`src/rtl/prime_tick_tester_if.sv`:
```
// ---------------------------------------------------------------------------
// prime_tick_tester_if
//
// Purpose : Bundles the tick handshake and the result bus of the
//           prime_tick_tester block.
//
// Signals :
//   tick          advance request coming from the upstream tick divider
//   count_en      high while the tester is idle; feeds the divider's count
//   candidate     number under test, or the last number tested
//   is_prime      primality result for candidate, held between results
//   result_valid  one-cycle strobe marking a freshly posted result
//   busy          high while a test is in progress (CHECK, SUB, DONE)
//   overrun       sticky flag: a tick arrived while the tester was busy
//
// Modports:
//   master  upstream/consumer side (drives tick, observes the results)
//   slave   tester side (samples tick, drives the results)
// ---------------------------------------------------------------------------
interface prime_tick_tester_if #(
  parameter int WIDTH = 8
);

  logic             tick;
  logic             count_en;
  logic [WIDTH-1:0] candidate;
  logic             is_prime;
  logic             result_valid;
  logic             busy;
  logic             overrun;

  modport master (
    output tick,
    input  count_en,
    input  candidate,
    input  is_prime,
    input  result_valid,
    input  busy,
    input  overrun
  );

  modport slave (
    input  tick,
    output count_en,
    output candidate,
    output is_prime,
    output result_valid,
    output busy,
    output overrun
  );

endinterface : prime_tick_tester_if

```
`src/rtl/prime_tick_tester.sv`:
```
// ---------------------------------------------------------------------------
// prime_tick_tester
//
// Purpose : Each tick received while idle advances the candidate number by
//           one (wrapping at 2^WIDTH) and tests it for primality by trial
//           division, where each division is done by repeated subtraction,
//           one subtraction or compare per clock. count_en is low while a
//           test is running so the upstream divider pauses its ticks.
//
// Ports   :
//   clk     in   rising-edge clock
//   reset   in   synchronous, active-high reset
//   bus     slave modport of prime_tick_tester_if
//             tick in; count_en, candidate, is_prime, result_valid,
//             busy, overrun out
//
// Parameters:
//   WIDTH   candidate width in bits (default 8)
// ---------------------------------------------------------------------------
module prime_tick_tester #(
  parameter int WIDTH = 8
) (
  input  logic                  clk,
  input  logic                  reset,
  prime_tick_tester_if.slave    bus
);

  typedef enum logic [1:0] {
    ST_IDLE  = 2'd0,
    ST_CHECK = 2'd1,
    ST_SUB   = 2'd2,
    ST_DONE  = 2'd3
  } state_e;

  localparam logic [WIDTH-1:0]   ZERO_W  = {WIDTH{1'b0}};
  localparam logic [WIDTH-1:0]   ONE_W   = WIDTH'(1);
  localparam logic [WIDTH-1:0]   TWO_W   = WIDTH'(2);
  localparam logic [WIDTH-1:0]   THREE_W = WIDTH'(3);
  localparam logic [2*WIDTH-1:0] ONE_2W  = (2*WIDTH)'(1);

  state_e           state_q,     state_d;
  logic [WIDTH-1:0] candidate_q, candidate_d;
  logic             is_prime_q,  is_prime_d;
  logic [WIDTH-1:0] div_q,       div_d;
  logic [WIDTH-1:0] rem_q,       rem_d;
  logic             overrun_q,   overrun_d;

  // (d+1)^2 in double width so the square can never overflow; the divisor
  // stays small (about sqrt(2^WIDTH)+1), so a truncated product is exact.
  logic [2*WIDTH-1:0] div_inc_wide_s;
  logic [2*WIDTH-1:0] div_inc_sq_s;
  logic [2*WIDTH-1:0] candidate_wide_s;

  assign div_inc_wide_s   = {ZERO_W, div_q} + ONE_2W;
  assign div_inc_sq_s     = div_inc_wide_s * div_inc_wide_s;
  assign candidate_wide_s = {ZERO_W, candidate_q};

  // Next-state and datapath decode for the test sequencer.
  always_comb begin
    state_d     = state_q;
    candidate_d = candidate_q;
    is_prime_d  = is_prime_q;
    div_d       = div_q;
    rem_d       = rem_q;

    // Any tick outside IDLE is dropped and flagged until reset.
    if (bus.tick && (state_q != ST_IDLE)) begin
      overrun_d = 1'b1;
    end else begin
      overrun_d = overrun_q;
    end

    case (state_q)
      ST_IDLE: begin
        if (bus.tick) begin
          candidate_d = candidate_q + ONE_W;
          state_d     = ST_CHECK;
        end else begin
          state_d     = ST_IDLE;
        end
      end

      ST_CHECK: begin
        if (candidate_q < TWO_W) begin
          is_prime_d = 1'b0;
          state_d    = ST_DONE;
        end else if ((candidate_q == TWO_W) || (candidate_q == THREE_W)) begin
          is_prime_d = 1'b1;
          state_d    = ST_DONE;
        end else begin
          div_d      = TWO_W;
          rem_d      = candidate_q;
          state_d    = ST_SUB;
        end
      end

      ST_SUB: begin
        if (rem_q >= div_q) begin
          rem_d = rem_q - div_q;
        end else if (rem_q == ZERO_W) begin
          // Divisor found: candidate is composite.
          is_prime_d = 1'b0;
          state_d    = ST_DONE;
        end else if (div_inc_sq_s > candidate_wide_s) begin
          // Every divisor up to sqrt(candidate) left a remainder.
          is_prime_d = 1'b1;
          state_d    = ST_DONE;
        end else begin
          div_d = div_q + ONE_W;
          rem_d = candidate_q;
        end
      end

      ST_DONE: begin
        state_d = ST_IDLE;
      end

      default: begin
        state_d = ST_IDLE;
      end
    endcase
  end

  // State and datapath registers with synchronous reset; reset also wins
  // over a tick sampled on the same edge and aborts any running test.
  always_ff @(posedge clk) begin
    if (reset) begin
      state_q     <= ST_IDLE;
      candidate_q <= ZERO_W;
      is_prime_q  <= 1'b0;
      div_q       <= ZERO_W;
      rem_q       <= ZERO_W;
      overrun_q   <= 1'b0;
    end else begin
      state_q     <= state_d;
      candidate_q <= candidate_d;
      is_prime_q  <= is_prime_d;
      div_q       <= div_d;
      rem_q       <= rem_d;
      overrun_q   <= overrun_d;
    end
  end

  // Outputs are either registers or pure decodes of the state register.
  assign bus.count_en     = (state_q == ST_IDLE);
  assign bus.busy         = (state_q != ST_IDLE);
  assign bus.result_valid = (state_q == ST_DONE);
  assign bus.candidate    = candidate_q;
  assign bus.is_prime     = is_prime_q;
  assign bus.overrun      = overrun_q;

endmodule : prime_tick_tester

```
`src/flat_wrapper.sv`:
```
// flat-port wrapper written by rule: the top's interface ports become plain ports
module prime_tick_tester_flat 
#(
  parameter int WIDTH = 8
)
  (clk, reset, bus_tick, bus_count_en, bus_candidate, bus_is_prime, bus_result_valid, bus_busy, bus_overrun);
  prime_tick_tester_if #(.WIDTH(WIDTH)) bus_i ();
  input  logic clk;
  input  logic reset;
  input wire logic [$bits(bus_i.tick)-1:0] bus_tick;
  output wire logic [$bits(bus_i.count_en)-1:0] bus_count_en;
  output wire logic [$bits(bus_i.candidate)-1:0] bus_candidate;
  output wire logic [$bits(bus_i.is_prime)-1:0] bus_is_prime;
  output wire logic [$bits(bus_i.result_valid)-1:0] bus_result_valid;
  output wire logic [$bits(bus_i.busy)-1:0] bus_busy;
  output wire logic [$bits(bus_i.overrun)-1:0] bus_overrun;
  assign bus_i.tick = bus_tick;
  assign bus_count_en = bus_i.count_en;
  assign bus_candidate = bus_i.candidate;
  assign bus_is_prime = bus_i.is_prime;
  assign bus_result_valid = bus_i.result_valid;
  assign bus_busy = bus_i.busy;
  assign bus_overrun = bus_i.overrun;
  prime_tick_tester #(.WIDTH(WIDTH)) u_core (.clk(clk), .reset(reset), .bus(bus_i));
endmodule
```
`config.mk`:
```
export PLATFORM = ihp-sg13g2
export DESIGN_NAME = prime_tick_tester_flat
export DESIGN_NICKNAME = d
export VERILOG_FILES = /design/src/rtl/prime_tick_tester_if.sv /design/src/rtl/prime_tick_tester.sv /design/src/flat_wrapper.sv
export SDC_FILE = /design/constraint.sdc
export NUM_CORES = 1
export LEC_CHECK = 0
export ABC_CLOCK_PERIOD_IN_PS = 3100
export BUFFER_PORTS_ARGS = -buffer_cell sg13g2_buf_2
export CAP_MARGIN = 20
export CORE_MARGIN = 35
export CORE_UTILIZATION = 60
export DETAILED_ROUTE_END_ITERATION = 7
export MAX_ROUTING_LAYER = Metal4
export PLACE_DENSITY_LB_ADDON = 0.2
export RECOVER_POWER = 100
export SKIP_LAST_GASP = 1
export SYNTH_ARGS = -nofsm -noshare
export SYNTH_HDL_FRONTEND = slang
export SYNTH_SLANG_ARGS = --single-unit
```
`constraint.sdc`:
```
create_clock -name clk -period 3.1 [get_ports clk]
set_input_delay 0.465 -clock clk [delete_from_list [all_inputs] [get_ports clk]]
set_output_delay 0.465 -clock clk [all_outputs]
set_load 0.1 [all_outputs]
```
Word level (Yosys, flattened, before mapping)
Index checks and enable logic that the tools add are counted.
{"block": "word_totals", "register_bits": 28, "inputBits": 3, "output_inout_bits": 13, "word_cells": 64}
{"block": "op_classes", "n_addsub": 4, "n_mul": 1, "order_cmp": 3, "n_eq_ne": 14, "n_mux": 25, "reduce_logical": 11}
{"operator": "two-way mux 8 bit", "n": 10}
{"operator": "one-hot mux 8 bit (2 select lines)", "n": 2}
{"operator": "adder 8 x 1 -> 8 bit, second input constant", "n": 2}
{"operator": "== test 8 x 2 -> 1 bit, second input constant", "n": 2}
{"operator": "> comparator 16 x 8 -> 1 bit", "n": 1}
{"operator": "multiplier 16 x 16 -> 16 bit", "n": 1}
{"operator": "inequality test 2 bit, second input constant", "n": 5}
{"operator": "adder 8 x 1 -> 9 bit, second input constant", "n": 1}
{"operator": "greater-or-equal comparator 8 bit", "n": 1}
{"operator": "logical NOT 8 bit", "n": 1}
{"operator": "less-than comparator 8 x 2 -> 1 bit, second input constant", "n": 1}
{"operator": "two-way mux 2 bit", "n": 4}
{"operator": "one-hot mux 2 bit (4 select lines)", "n": 1}
{"operator": "subtractor 8 bit", "n": 1}
{"operator": "two-way mux 1 bit", "n": 7}
{"operator": "inequality test 3 x 1 -> 1 bit, second input constant", "n": 2}
{"operator": "inequality test 3 x 2 -> 1 bit, second input constant", "n": 2}
{"operator": "AND reduction 6 bit", "n": 1}
{"operator": "AND reduction 5 bit", "n": 1}
{"operator": "== test 2 bit, second input constant", "n": 2}
{"operator": "AND reduction 2 bit", "n": 2}
{"operator": "AND reduction 4 bit", "n": 1}
{"operator": "nonzero test 2 bit", "n": 2}
{"operator": "== test 2 x 1 -> 1 bit, second input constant", "n": 1}
{"operator": "4 further kinds", "n": 4}

Longest topological paths before layout
Gate-level depths: netlist of run 1.
{"block": "logic_depth", "depth_word": 7, "depth_mapped": 18, "mapped_depth_nobuf": 12}

Worst setup path after synthesis of run 1
OpenSTA, ideal clock, no wires.
{"block": "synth_path", "path_type": "register to register", "from": "reg u_core.div_q[2]", "to": "reg u_core.rem_q[4]", "setup_time_ns": 0.118, "t_arrival_ns": 2.264, "required_time_ns": 2.982, "slack_ns": 0.718, "path_stages_with_launch": 15, "n_path_buf": 2, "period_less_slack_ns": 2.382, "cell_sequence": "dfrbpq_1 -> buf_16 -> and4_1 -> buf_8 -> xnor2_1 -> nand2b_2 -> and3_2 -> mux2_1 -> xnor2_1 -> xor2_1 -> xor2_1 -> mux2_2 -> nor2_2 -> a21oi_2 -> mux2_1"}
{"block": "synth_between", "elab_chain_len": 5, "word_cells_on_any_way": 10, "cone_classes": "2 x add/sub; 1 x mul; 2 x order compare; 2 x eq/ne; 2 x mux; 1 x reduce/logical"}
{"element": "start: declaration", "line": "prime_tick_tester.sv:44", "rtl": "logic [WIDTH-1:0] div_q, div_d;"}
{"element": "start signal: assignment", "line": "prime_tick_tester.sv:138", "rtl": "div_q <= div_d;"}
{"element": "adder 8 x 1 -> 9 bit", "line": "prime_tick_tester.sv:54", "rtl": "assign div_inc_wide_s = {ZERO_W, div_q} + ONE_2W;"}
{"element": "multiplier 16 x 16 -> 16 bit", "line": "prime_tick_tester.sv:55", "rtl": "assign div_inc_sq_s = div_inc_wide_s * div_inc_wide_s;"}
{"element": "> comparator 16 x 8 -> 1 bit", "line": "prime_tick_tester.sv:104", "rtl": "end else if (div_inc_sq_s > candidate_wide_s) begin"}
{"element": "inequality test 3 x 2 -> 1 bit (no source line)"}
{"element": "AND reduction 5 bit (no source line)"}
{"element": "end signal: assignment", "line": "prime_tick_tester.sv:139", "rtl": "rem_q <= rem_d;"}
{"element": "end: declaration", "line": "prime_tick_tester.sv:45", "rtl": "logic [WIDTH-1:0] rem_q, rem_d;"}
Several ways; a longest one is shown, not always the timed one.
A chain may end at the register's enable or synchronous reset.

Worst setup path in the final report of run 1
{"block": "layout_path", "from": "reg u_core.div_q[2]", "to": "reg u_core.rem_q[3]"}
The elaborated chain is that of the path after synthesis.

==> impl_metrics.csv, run 1 <==
group,metric,value,unit
clock_network,cts_hold_buf,0,
timing,finalSetupViolCount,0,
timing,hold_violations,0,
timing,fmaxAchievable,351,MHz
place,dp.cells,665,
finish,n_antenna_cell,0,
clock_network,clk_latency,190,ps
finish,syn_to_final_growth,3.77,%
critical_path,cp_cell_sequence,"buf_1, buf_1, inv_1, o21ai_1, a21oi_1, o21ai_1, a21oi_1, nor2_1, xor2_1, xor2_1, mux2_1, nor2_2, a21oi_2, mux2_1",
route,wl,15800,um
clock_network,cts_inserted_buffers,5,
finish,utilization,65.3,%
global_route,grt_pass1_wl,25300,um
timing,finalMaxSlewViolations,0,
critical_path,critPathKind,"flip-flop to flip-flop",
place,gp_congestion,0.622,
power,ir_drop,1.71,mV
critical_path,critPathRequiredTime,3180,ps
global_route,gr-total-overflow,0,
power,netSwitchingPower,0.198,mW
critical_path,crit_family,"compound AO/OA/AOI/OAI gates",
timing,holdWs,285,ps
critical_path,cp_max_fo,7,
clock_network,tritoncts,"done",
clock_network,clk_pin_slew,50,ps
route,dr.pass1.iters,4,
logic_synthesis,seq_area_frac_synth,18.7,%
critical_path,cp.depth,14,
power,clkPwrFrac,16.2,%
timing,slew_headroom,82.8,%
place,dpl_cell_area,0.00754,mm^2
worst_hold_path,hold_class,"flip-flop to flip-flop",
clock_network,ctsResizeCount,0,
critical_path,worstPathArrival,2930,ps
logic_synthesis,synthCells,617,
timing,post-route-min-period,2850,ps
worst_hold_path,hold_depth,2,
timing,post-route-period-util,91.9,%
critical_path,cp-end-kind,"flip-flop",
place,port_buffers,15,
route,dr.first_iter.drc_count,486,
logic_synthesis,ys_seq_elements,28,
critical_path,crit_end,"u_core.rem_q[3]",
global_route,antenna_found_initial,0,
floorplanning,core_area,0.0116,mm^2
power,combPwrFrac,20.7,%
clock_network,root_buffer,"buf_4",
floorplanning,die_h,180,um
floorplanning,start_util,62.9,%
power,swShare,24.3,%
timing,worst_pin_slew,432,ps
critical_path,rr_worst_depth,14,
route,num_vias,4617,
floorplanning,std_cell_rows,28,
global_route,grt_max_degree,9,
outcome,status,"finished clean",
timing,finalSetupTns,0,ps
finish,drive_gt1_share,3.27,%
logic_synthesis,yosysUniqueCellTypes,39,
run,max_cap_violations,0,
logic_synthesis,synthesis.area,0.00732,mm^2
power,seqPwrFrac,63.1,%
critical_path,r2r_slack,250,ps
route,ant_nets,0,
floorplanning,taps,0,
power,p_int,0.618,mW
critical_path,reg2reg_from,"u_core.div_q[2]",
power,p_per_area,107,mW/mm^2
critical_path,cp-start-kind,"flip-flop",
floorplanning,num_io_pins,16,
timing,finClkSkew,1.74,ps
logic_synthesis,synthesis.area_per_instance,11.9,um^2
critical_path,crit_path_max_incr_delay,250,ps
finish,fin_cells,672,
clock_network,cts.sinks,28,
global_route,gr-usage-all-layers,8.53,%
global_route,grt_pass1_vias,4269,
finish,layout.nets,677,
critical_path,timing.rr.end,"u_core.rem_q[3]",
floorplanning,die-area,0.0326,mm^2
power,leakage,276,nW
finish,finalInstanceArea,0.00759,mm^2
route,wire_per_inst,23.5,um
place,hpwl,12900,um
route,drc,0,
timing,drv_fanout,0,
route,viasPerCell,6.87,
critical_path,path_buf_inv,3,
timing,rsz0062_at_grt,"no",
clock_network,cts_setup_buffers,0,
clock_network,cts_max_level,2,
logic_synthesis,yosys_warnings,1,
clock_network,cts_buffer_depth,2,
floorplanning,dieWidth,180,um
critical_path,critPathSlowestCell,"dfrbpq_1",
critical_path,startpoint,"u_core.div_q[2]",
-- worst reg2reg max path, stage by stage, from the launching register on --
cell	delay, ps
dfrbpq_1	250
buf_1	150
buf_1	160
inv_1	180
o21ai_1	80
a21oi_1	90
o21ai_1	230
a21oi_1	240
nor2_1	130
xor2_1	240
xor2_1	180
mux2_1	220
nor2_2	170
a21oi_2	240
mux2_1	180
-- power by group through the flow --
stage	registers, mW	logic, mW	clock network (mW)
after floorplan	0.534	0.125	0
final	0.515	0.169	0.132
after global placement	0.521	0.168	0
after global routing	0.515	0.184	0.148
after CTS	0.514	0.172	0.136
after detailed placement	0.521	0.171	0
-- layout by cell type, fill, tap and decap left out, types with 23 or more instances in the layout --
master / instances
a21oi_1: 48
and2_1: 24
buf_1: 77
dfrbpq_1: 28
nand2_1: 48
nand2b_1: 23
nand3_1: 27
nor2_1: 63
o21ai_1: 49
tiehi: 28
xnor2_1: 26
-- per-layer routing --
| layer | track usage, % | vias up | wire length (um) |
|---|---|---|---|
| Metal1 | - | 2273 | - |
| Metal2 | 16.2 | 2098 | 7930 |
| Metal3 | 8.97 | 246 | 6590 |
| Metal4 | 0.290 | 0 | 1250 |
| Metal5 | - | - | 0 |
-- layout make-up --
cell class	count	area (um^2)
multi-input cells	513	5250
repair buffers	83	613
fillers	659	4040
inverters	15	81.6
clock buffers	5	72.6
tie cells	28	203
flip-flops and latches	28	1370
-- sequential cells by signal (all words and copies together), names as in the netlist --
register,cells
u_core.bus.candidate,8
u_core.state_q,2
u_core.div_q,8
u_core.rem_q,8
u_core.bus.is_prime,1
u_core.bus.overrun,1
-- worst min path at each step --
stage | startpoint | end | slack (ps)
final | u_core.bus.overrun | u_core.bus.overrun | 280
after global routing | u_core.bus.overrun | u_core.bus.overrun | 320
after CTS | u_core.bus.overrun | u_core.bus.overrun | 290
after detailed placement | u_core.bus.overrun | u_core.bus.overrun | 280
after global placement | u_core.bus.overrun | u_core.bus.overrun | 270
after floorplan | u_core.rem_q[0] | u_core.rem_q[0] | 360
-- through the flow --
| step | worst slack [ps] | power (mW) |
|---|---|---|
| 3_3_place_gp | 333 | 0.689 |
| 6_report | 251 | 0.816 |
| 2_1_floorplan | 718 | 0.659 |
| 3_5_place_dp | 182 | 0.693 |
| 5_1_grt | 57.8 | 0.847 |
| 4_1_cts | 174 | 0.822 |
-- synth_stat cells (all sizes together) --
cell / number / area (um^2)
inv: 15 / 81.6
mux2: 15 / 274
a21o: 20 / 254
nand4: 10 / 109
nand2: 49 / 359
or4: 2 / 29.0
nor2: 64 / 468
a21oi: 51 / 479
and3: 12 / 152
nand2b: 24 / 223
or3: 3 / 38.1
and4: 3 / 43.5
xnor2: 26 / 377
or2: 12 / 109
nor4: 13 / 174
a22oi: 21 / 228
o21ai: 49 / 445
and2: 24 / 218
nor2b: 21 / 191
tiehi: 1 / 7.26
xor2: 15 / 218
nand3b: 13 / 165
buf: 60 / 597
nand3: 27 / 245
a221oi: 17 / 247
dfrbpq: 28 / 1370
nor3: 22 / 214
-- kinds of logic (layout without fill, tap and decap cells) --
logic type / count (synthesis) / after routing / synth area share, %
buffers and inverters: 75 / 103 / 9.27
DFF: 28 / 28 / 18.7
AOI/OAI and AO/OA: 158 / 158 / 22.6
xor gates and xnor gates: 41 / 41 / 8.13
other: 1 / 28 / 0.0992
muxes: 15 / 15 / 3.74
and+or+nand+nor: 299 / 299 / 37.4
No activity file was read; power rests on OpenSTA's default activity.
==> inputs of run 2 (changes only) <==
Settings changed: ABC_CLOCK_PERIOD_IN_PS 3100 to 3400.
Clock period 3.1 ns to 3.4 ns, I/O delays scaled along.
==> impl_metrics.csv, run 2 (synthesis results as in run 1) <==
group,metric,value,unit
route,wl_metal3,6530,um
route,ant_nets,0,
power,p_int,0.563,mW
power,p_per_area,99.8,mW/mm^2
finish,mostFrequentLayoutCells,"buf_1, nor2_1, o21ai_1",
floorplanning,taps,0,
route,wl_metal4,1240,um
timing,drv_fanout,0,
route,viasPerCell,6.89,
timing,post-route-period-util,92.2,%
finish,fin_cells,659,
finish,layout.nets,664,
clock_network,clk_pin_slew,50,ps
route,drt-metal2-wl,7950,um
power,netSwitchingPower,0.184,mW
power,leakage,281,nW
clock_network,clk_latency,200,ps
clock_network,tritoncts,"done",
global_route,grt_pass1_wl,25200,um
route,num_vias,4539,
critical_path,critPathKind,"flip-flop to flip-flop",
place,hpwl,12800,um
clock_network,root_buffer,"buf_4",
critical_path,cp_cell_sequence,"buf_1, buf_1, buf_1, inv_1, a22oi_1, a221oi_1, nand3b_1, and3_1, nor4_1, xor2_1, nand2b_1, a221oi_1, nor4_1, a21oi_2, mux2_1",
worst_hold_path,hold_class,"flip-flop to flip-flop",
run,max_cap_violations,0,
power,swShare,24.6,%
critical_path,crit_path_max_incr_delay,450,ps
finish,final_common_cell,"buf_1",
timing,worst_pin_slew,531,ps
global_route,grt_max_degree,9,
floorplanning,die-area,0.0326,mm^2
floorplanning,die_h,180,um
global_route,gr-total-overflow,0,
timing,finalSetupViolCount,0,
route,wire_per_inst,23.9,um
critical_path,path_common_cell,"buf_1",
critical_path,worstPathArrival,3220,ps
route,dr.pass1.iters,4,
finish,syn_to_final_growth,2.28,%
finish,utilization,64.3,%
power,ir_drop,2.09,mV
global_route,grt_pass1_vias,4147,
place,gp_congestion,0.597,
timing,fmaxAchievable,319,MHz
timing,finalSetupTns,0,ps
critical_path,critPathRequiredTime,3480,ps
timing,rsz0062_at_grt,"no",
finish,nFillCells,666,
floorplanning,std_cell_rows,28,
finish,n_antenna_cell,0,
clock_network,cts_inserted_buffers,5,
floorplanning,num_io_pins,16,
clock_network,cts_max_level,2,
floorplanning,start_util,62.9,%
power,combPwrFrac,20.7,%
finish,drive_gt1_share,2.88,%
route,dr.first_iter.drc_count,355,
clock_network,cts_setup_buffers,0,
timing,hold_violations,0,
timing,finClkSkew,5.44,ps
critical_path,critPathSlowestCell,"a221oi_1",
timing,finalMaxSlewViolations,0,
timing,slew_headroom,78.8,%
clock_network,cts_buffer_depth,2,
clock_network,cts_hold_buf,0,
global_route,gr-usage-all-layers,8.58,%
critical_path,cp-end-kind,"flip-flop",
power,seqPwrFrac,62.8,%
place,dp.cells,654,
route,wl,15700,um
floorplanning,core_area,0.0116,mm^2
clock_network,cts.sinks,28,
route,drc,0,
global_route,antenna_found_initial,0,
timing,post-route-min-period,3140,ps
floorplanning,dieWidth,180,um
clock_network,ctsResizeCount,0,
critical_path,cp_max_fo,8,
critical_path,cp-start-kind,"flip-flop",
route,maxUsedRoutingLayer,"Metal4",
outcome,status,"finished clean",
place,port_buffers,15,
power,clkPwrFrac,16.4,%
run 2: changes by cell type in the layout (fill, tap and decap cells not counted):
cell,change
nor4_2,-1
buf_2,-3
mux2_1,-1
buf_1,-10
mux2_2,+1
nor4_1,+1
run 2: metrics by stage:
stage | power (mW) | hold slack [ps] | area (um^2) | worst slack (ps)
after floorplan | 0.601 | 361 | 7510 | 1020
after global placement | 0.628 | 275 | 7460 | 496
after detailed placement | 0.632 | 297 | 7460 | 364
after CTS | 0.749 | 311 | 7530 | 315
after global routing | 0.773 | 324 | 7480 | 85.0
final | 0.747 | 309 | 7480 | 264
run 2: power groups by stage:
stage	clock (mW)	sequential, mW	combinational, mW
3_3_place_gp	0	0.475	0.153
3_5_place_dp	0	0.476	0.156
2_1_floorplan	0	0.487	0.114
4_1_cts	0.124	0.470	0.156
5_1_grt	0.134	0.470	0.168
6_report	0.123	0.469	0.155
run 2: final cells by class:
cell class	instances	area, um^2	share of cell area (%)
flip-flops and latches	28	1370	18.3
clock buffers	5	72.6	0.970
multi-input cells	513	5240	70.0
inverters	15	81.6	1.09
tie cells	28	203	2.72
repair buffers	70	513	6.86
run 2: worst max-delay path: cells and delay by family (launching register included):
| family | cells | cell delay [ps] |
|---|---|---|
| AOI/OAI and AO/OA | 4 | 920 |
| xor gates and xnor gates | 1 | 150 |
| buffers and inverters | 4 | 720 |
| DFF | 1 | 260 |
| muxes | 1 | 210 |
| and+or+nand+nor | 5 | 770 |
run 2: per-layer routing:
metal	up-vias	global-route usage (%)
Metal5	-	-
Metal4	0	0.119
Metal3	232	8.81
Metal2	2069	16.8
Metal1	2238	-
run 2: worst paths after layout:
kind / depth (start not counted) / end / slack [ps] / startpoint
hold / removal: 2 / u_core.bus.overrun / 310 / u_core.bus.overrun
setup / recovery: 15 / u_core.rem_q[4] / 260 / u_core.div_q[1]
setup reg to reg: 15 / u_core.rem_q[4] / 260 / u_core.div_q[1]
hold reg to reg: 2 / u_core.bus.overrun / 310 / u_core.bus.overrun
==> inputs of run 3 (changes only) <==
Settings changed: ABC_AREA set to 1, CORE_UTILIZATION 60 to 45.
==> impl_metrics.csv, run 3 <==
group,metric,value,unit
logic_synthesis,yosysMostFrequentCell,"nand2_1",
critical_path,crit_end,"u_core.rem_q[0]",
power,ir_drop,4.61,mV
logic_synthesis,yosys_warnings,1,
power,leakage,403,nW
logic_synthesis,yosysUniqueCellTypes,36,
route,dr.first_iter.drc_count,150,
timing,finalMaxSlewViolations,0,
clock_network,root_buffer,"buf_4",
clock_network,cts_max_level,2,
clock_network,clk_pin_slew,50,ps
floorplanning,std_cell_rows,29,
finish,layout.nets,589,
critical_path,cp-end-kind,"flip-flop",
logic_synthesis,ys_top_cells_by_area,"dfrbpq_1, nand2_1, nor2_1, nand3_1, xnor2_1",
timing,slew_headroom,82.7,%
floorplanning,die-area,0.0336,mm^2
timing,finClkSkew,4.57,ps
outcome,status,"finished clean",
route,drc,0,
critical_path,timing.rr.end,"u_core.rem_q[0]",
floorplanning,core_area,0.0124,mm^2
clock_network,cts_inserted_buffers,5,
global_route,grt_pass1_wl,18100,um
finish,final_common_cell,"nand2_1",
timing,worst_pin_slew,434,ps
timing,hold_violations,0,
finish,mostFrequentLayoutCells,"nand2_1, nor2_1, inv_1",
logic_synthesis,seq_area_frac_synth,23.7,%
critical_path,reg2reg_from,"u_core.div_q[1]",
power,p_int,0.869,mW
finish,drive_gt1_share,9.93,%
timing,finalWorstSetupSlack,374,ps
power,p_per_area,248,mW/mm^2
timing,fmaxAchievable,330,MHz
finish,utilization,48.8,%
global_route,grt_pass1_vias,3168,
power,seqPwrFrac,39.6,%
floorplanning,die_h,183,um
critical_path,r2r_slack,370,ps
route,num_vias,3211,
logic_synthesis,synthCells,537,
logic_synthesis,synth_top_area_cell,"dfrbpq_1",
critical_path,cp-start-kind,"flip-flop",
finish,n_antenna_cell,0,
place,dp_slack,266,ps
route,viasPerCell,5.50,
timing,post-route-period-util,89.0,%
timing,finalSetupTns,0,ps
finish,syn_to_final_growth,4.86,%
place,gp_congestion,0.585,
power,clkPwrFrac,8.3,%
route,wire_per_inst,18.6,um
timing,rsz0062_at_grt,"no",
floorplanning,num_io_pins,16,
floorplanning,taps,0,
critical_path,critPathSlowestCell,"dfrbpq_1",
logic_synthesis,synthesis.area_per_instance,10.8,um^2
logic_synthesis,synth_top_flop_cell,"dfrbpq_1",
global_route,gr-usage-all-layers,6.07,%
timing,finalSetupViolCount,0,
clock_network,clk_latency,200,ps
logic_synthesis,netlist_top_cells_count,"nand2_1, nor2_1, inv_1, nand3_1, dfrbpq_1",
power,swShare,42.3,%
place,hpwl,9190,um
global_route,grt_max_degree,9,
route,ant_nets,0,
global_route,gr-total-overflow,0,
clock_network,cts_buffer_depth,2,
clock_network,tritoncts,"done",
power,netSwitchingPower,0.637,mW
logic_synthesis,ys_seq_elements,28,
critical_path,cp_max_fo,8,
run,max_cap_violations,0,
clock_network,cts.sinks,28,
critical_path,critPathKind,"flip-flop to flip-flop",
power,combPwrFrac,52.1,%
timing,drv_fanout,0,
critical_path,crit_path_max_incr_delay,280,ps
global_route,antenna_found_initial,0,
critical_path,critPathRequiredTime,3490,ps
worst_hold_path,hold_class,"flip-flop to flip-flop",
logic_synthesis,netlist.area_leader.share,23.7,%
place,port_buffers,15,
logic_synthesis,synthesis.area,0.00578,mm^2
critical_path,path_common_cell,"nand2_1",
clock_network,cts_hold_buf,0,
route,wl,10900,um
floorplanning,start_util,46.6,%
critical_path,rr_worst_depth,26,
route,dr.pass1.iters,4,
critical_path,worstPathArrival,3110,ps
timing,post-route-min-period,3030,ps
critical_path,startpoint,"u_core.div_q[1]",
floorplanning,dieWidth,183,um
[run 3: layout make-up]
class / instances / area (um^2)
Clock buffer: 5 / 72.6
Fill cell: 838 / 6350
Sequential cell: 28 / 1370
Tie cell: 28 / 203
Inverter: 68 / 396
Timing Repair Buffer: 26 / 200
Multi-Input combinational cell: 429 / 3820
[run 3: power groups by stage]
stage	clock, mW	combinational [mW]	sequential [mW]
2_1_floorplan	0	0.642	0.631
3_3_place_gp	0	0.787	0.602
3_5_place_dp	0	0.790	0.603
4_1_cts	0.130	0.795	0.596
5_1_grt	0.142	0.870	0.603
6_report	0.125	0.785	0.596
[run 3: stage by stage]
stage / cell area, um^2 / std cells / power [mW] / hold WS [ps]
after floorplan: 5980 / 564 / 1.27 / 286
after global placement: 6000 / 578 / 1.39 / 274
after detailed placement: 6000 / 578 / 1.39 / 288
after CTS: 6080 / 583 / 1.52 / 303
after global routing: 6060 / 584 / 1.62 / 312
final: 6060 / 584 / 1.51 / 298
[run 3: kinds of logic (layout without fill, tap and decap cells)]
logic type,Yosys count,in the layout,synth area share [%]
AO/OA/AOI/OAI,54,54,8.88
XOR/XNOR,26,26,6.53
buffers and inverters,79,99,9.98
flip-flops,28,28,23.7
other,1,28,0.126
AND/OR/NAND/NOR,349,349,50.8
[run 3: worst min path at each step]
| stage | start | depth (start not counted) | endpoint | slack [ps] |
|---|---|---|---|---|
| 6_report | u_core.bus.overrun | 2 | u_core.bus.overrun | 300 |
| 5_1_grt | u_core.bus.overrun | 2 | u_core.bus.overrun | 310 |
| 4_1_cts | u_core.bus.overrun | 2 | u_core.bus.overrun | 300 |
| 3_5_place_dp | u_core.bus.overrun | 2 | u_core.bus.overrun | 290 |
| 3_3_place_gp | u_core.bus.overrun | 2 | u_core.bus.overrun | 270 |
| 2_1_floorplan | u_core.rem_q[7] | 2 | u_core.rem_q[7] | 290 |
[run 3: per-layer routing]
layer | global-route usage, % | routed length [um] | vias up
Metal5 | - | 0 | -
Metal4 | 0 | 289 | 0
Metal3 | 6.57 | 4290 | 52
Metal2 | 11.5 | 6300 | 1369
Metal1 | - | - | 1790
[run 3: worst max-delay path, delay by kind of cell (launching register included)]
family	cells	cell delay [ps]
XOR/XNOR	3	360
buffers and inverters	3	360
AND/OR/NAND/NOR	20	1900
flip-flops	1	280
[run 3: what timing repair did]
| item | CTS | global route |
|---|---|---|
| setup buffers | 0 | 1 |
| endpoints found under the setup margin | 0 | 10 |
| gates resized for setup | 0 | 3 |
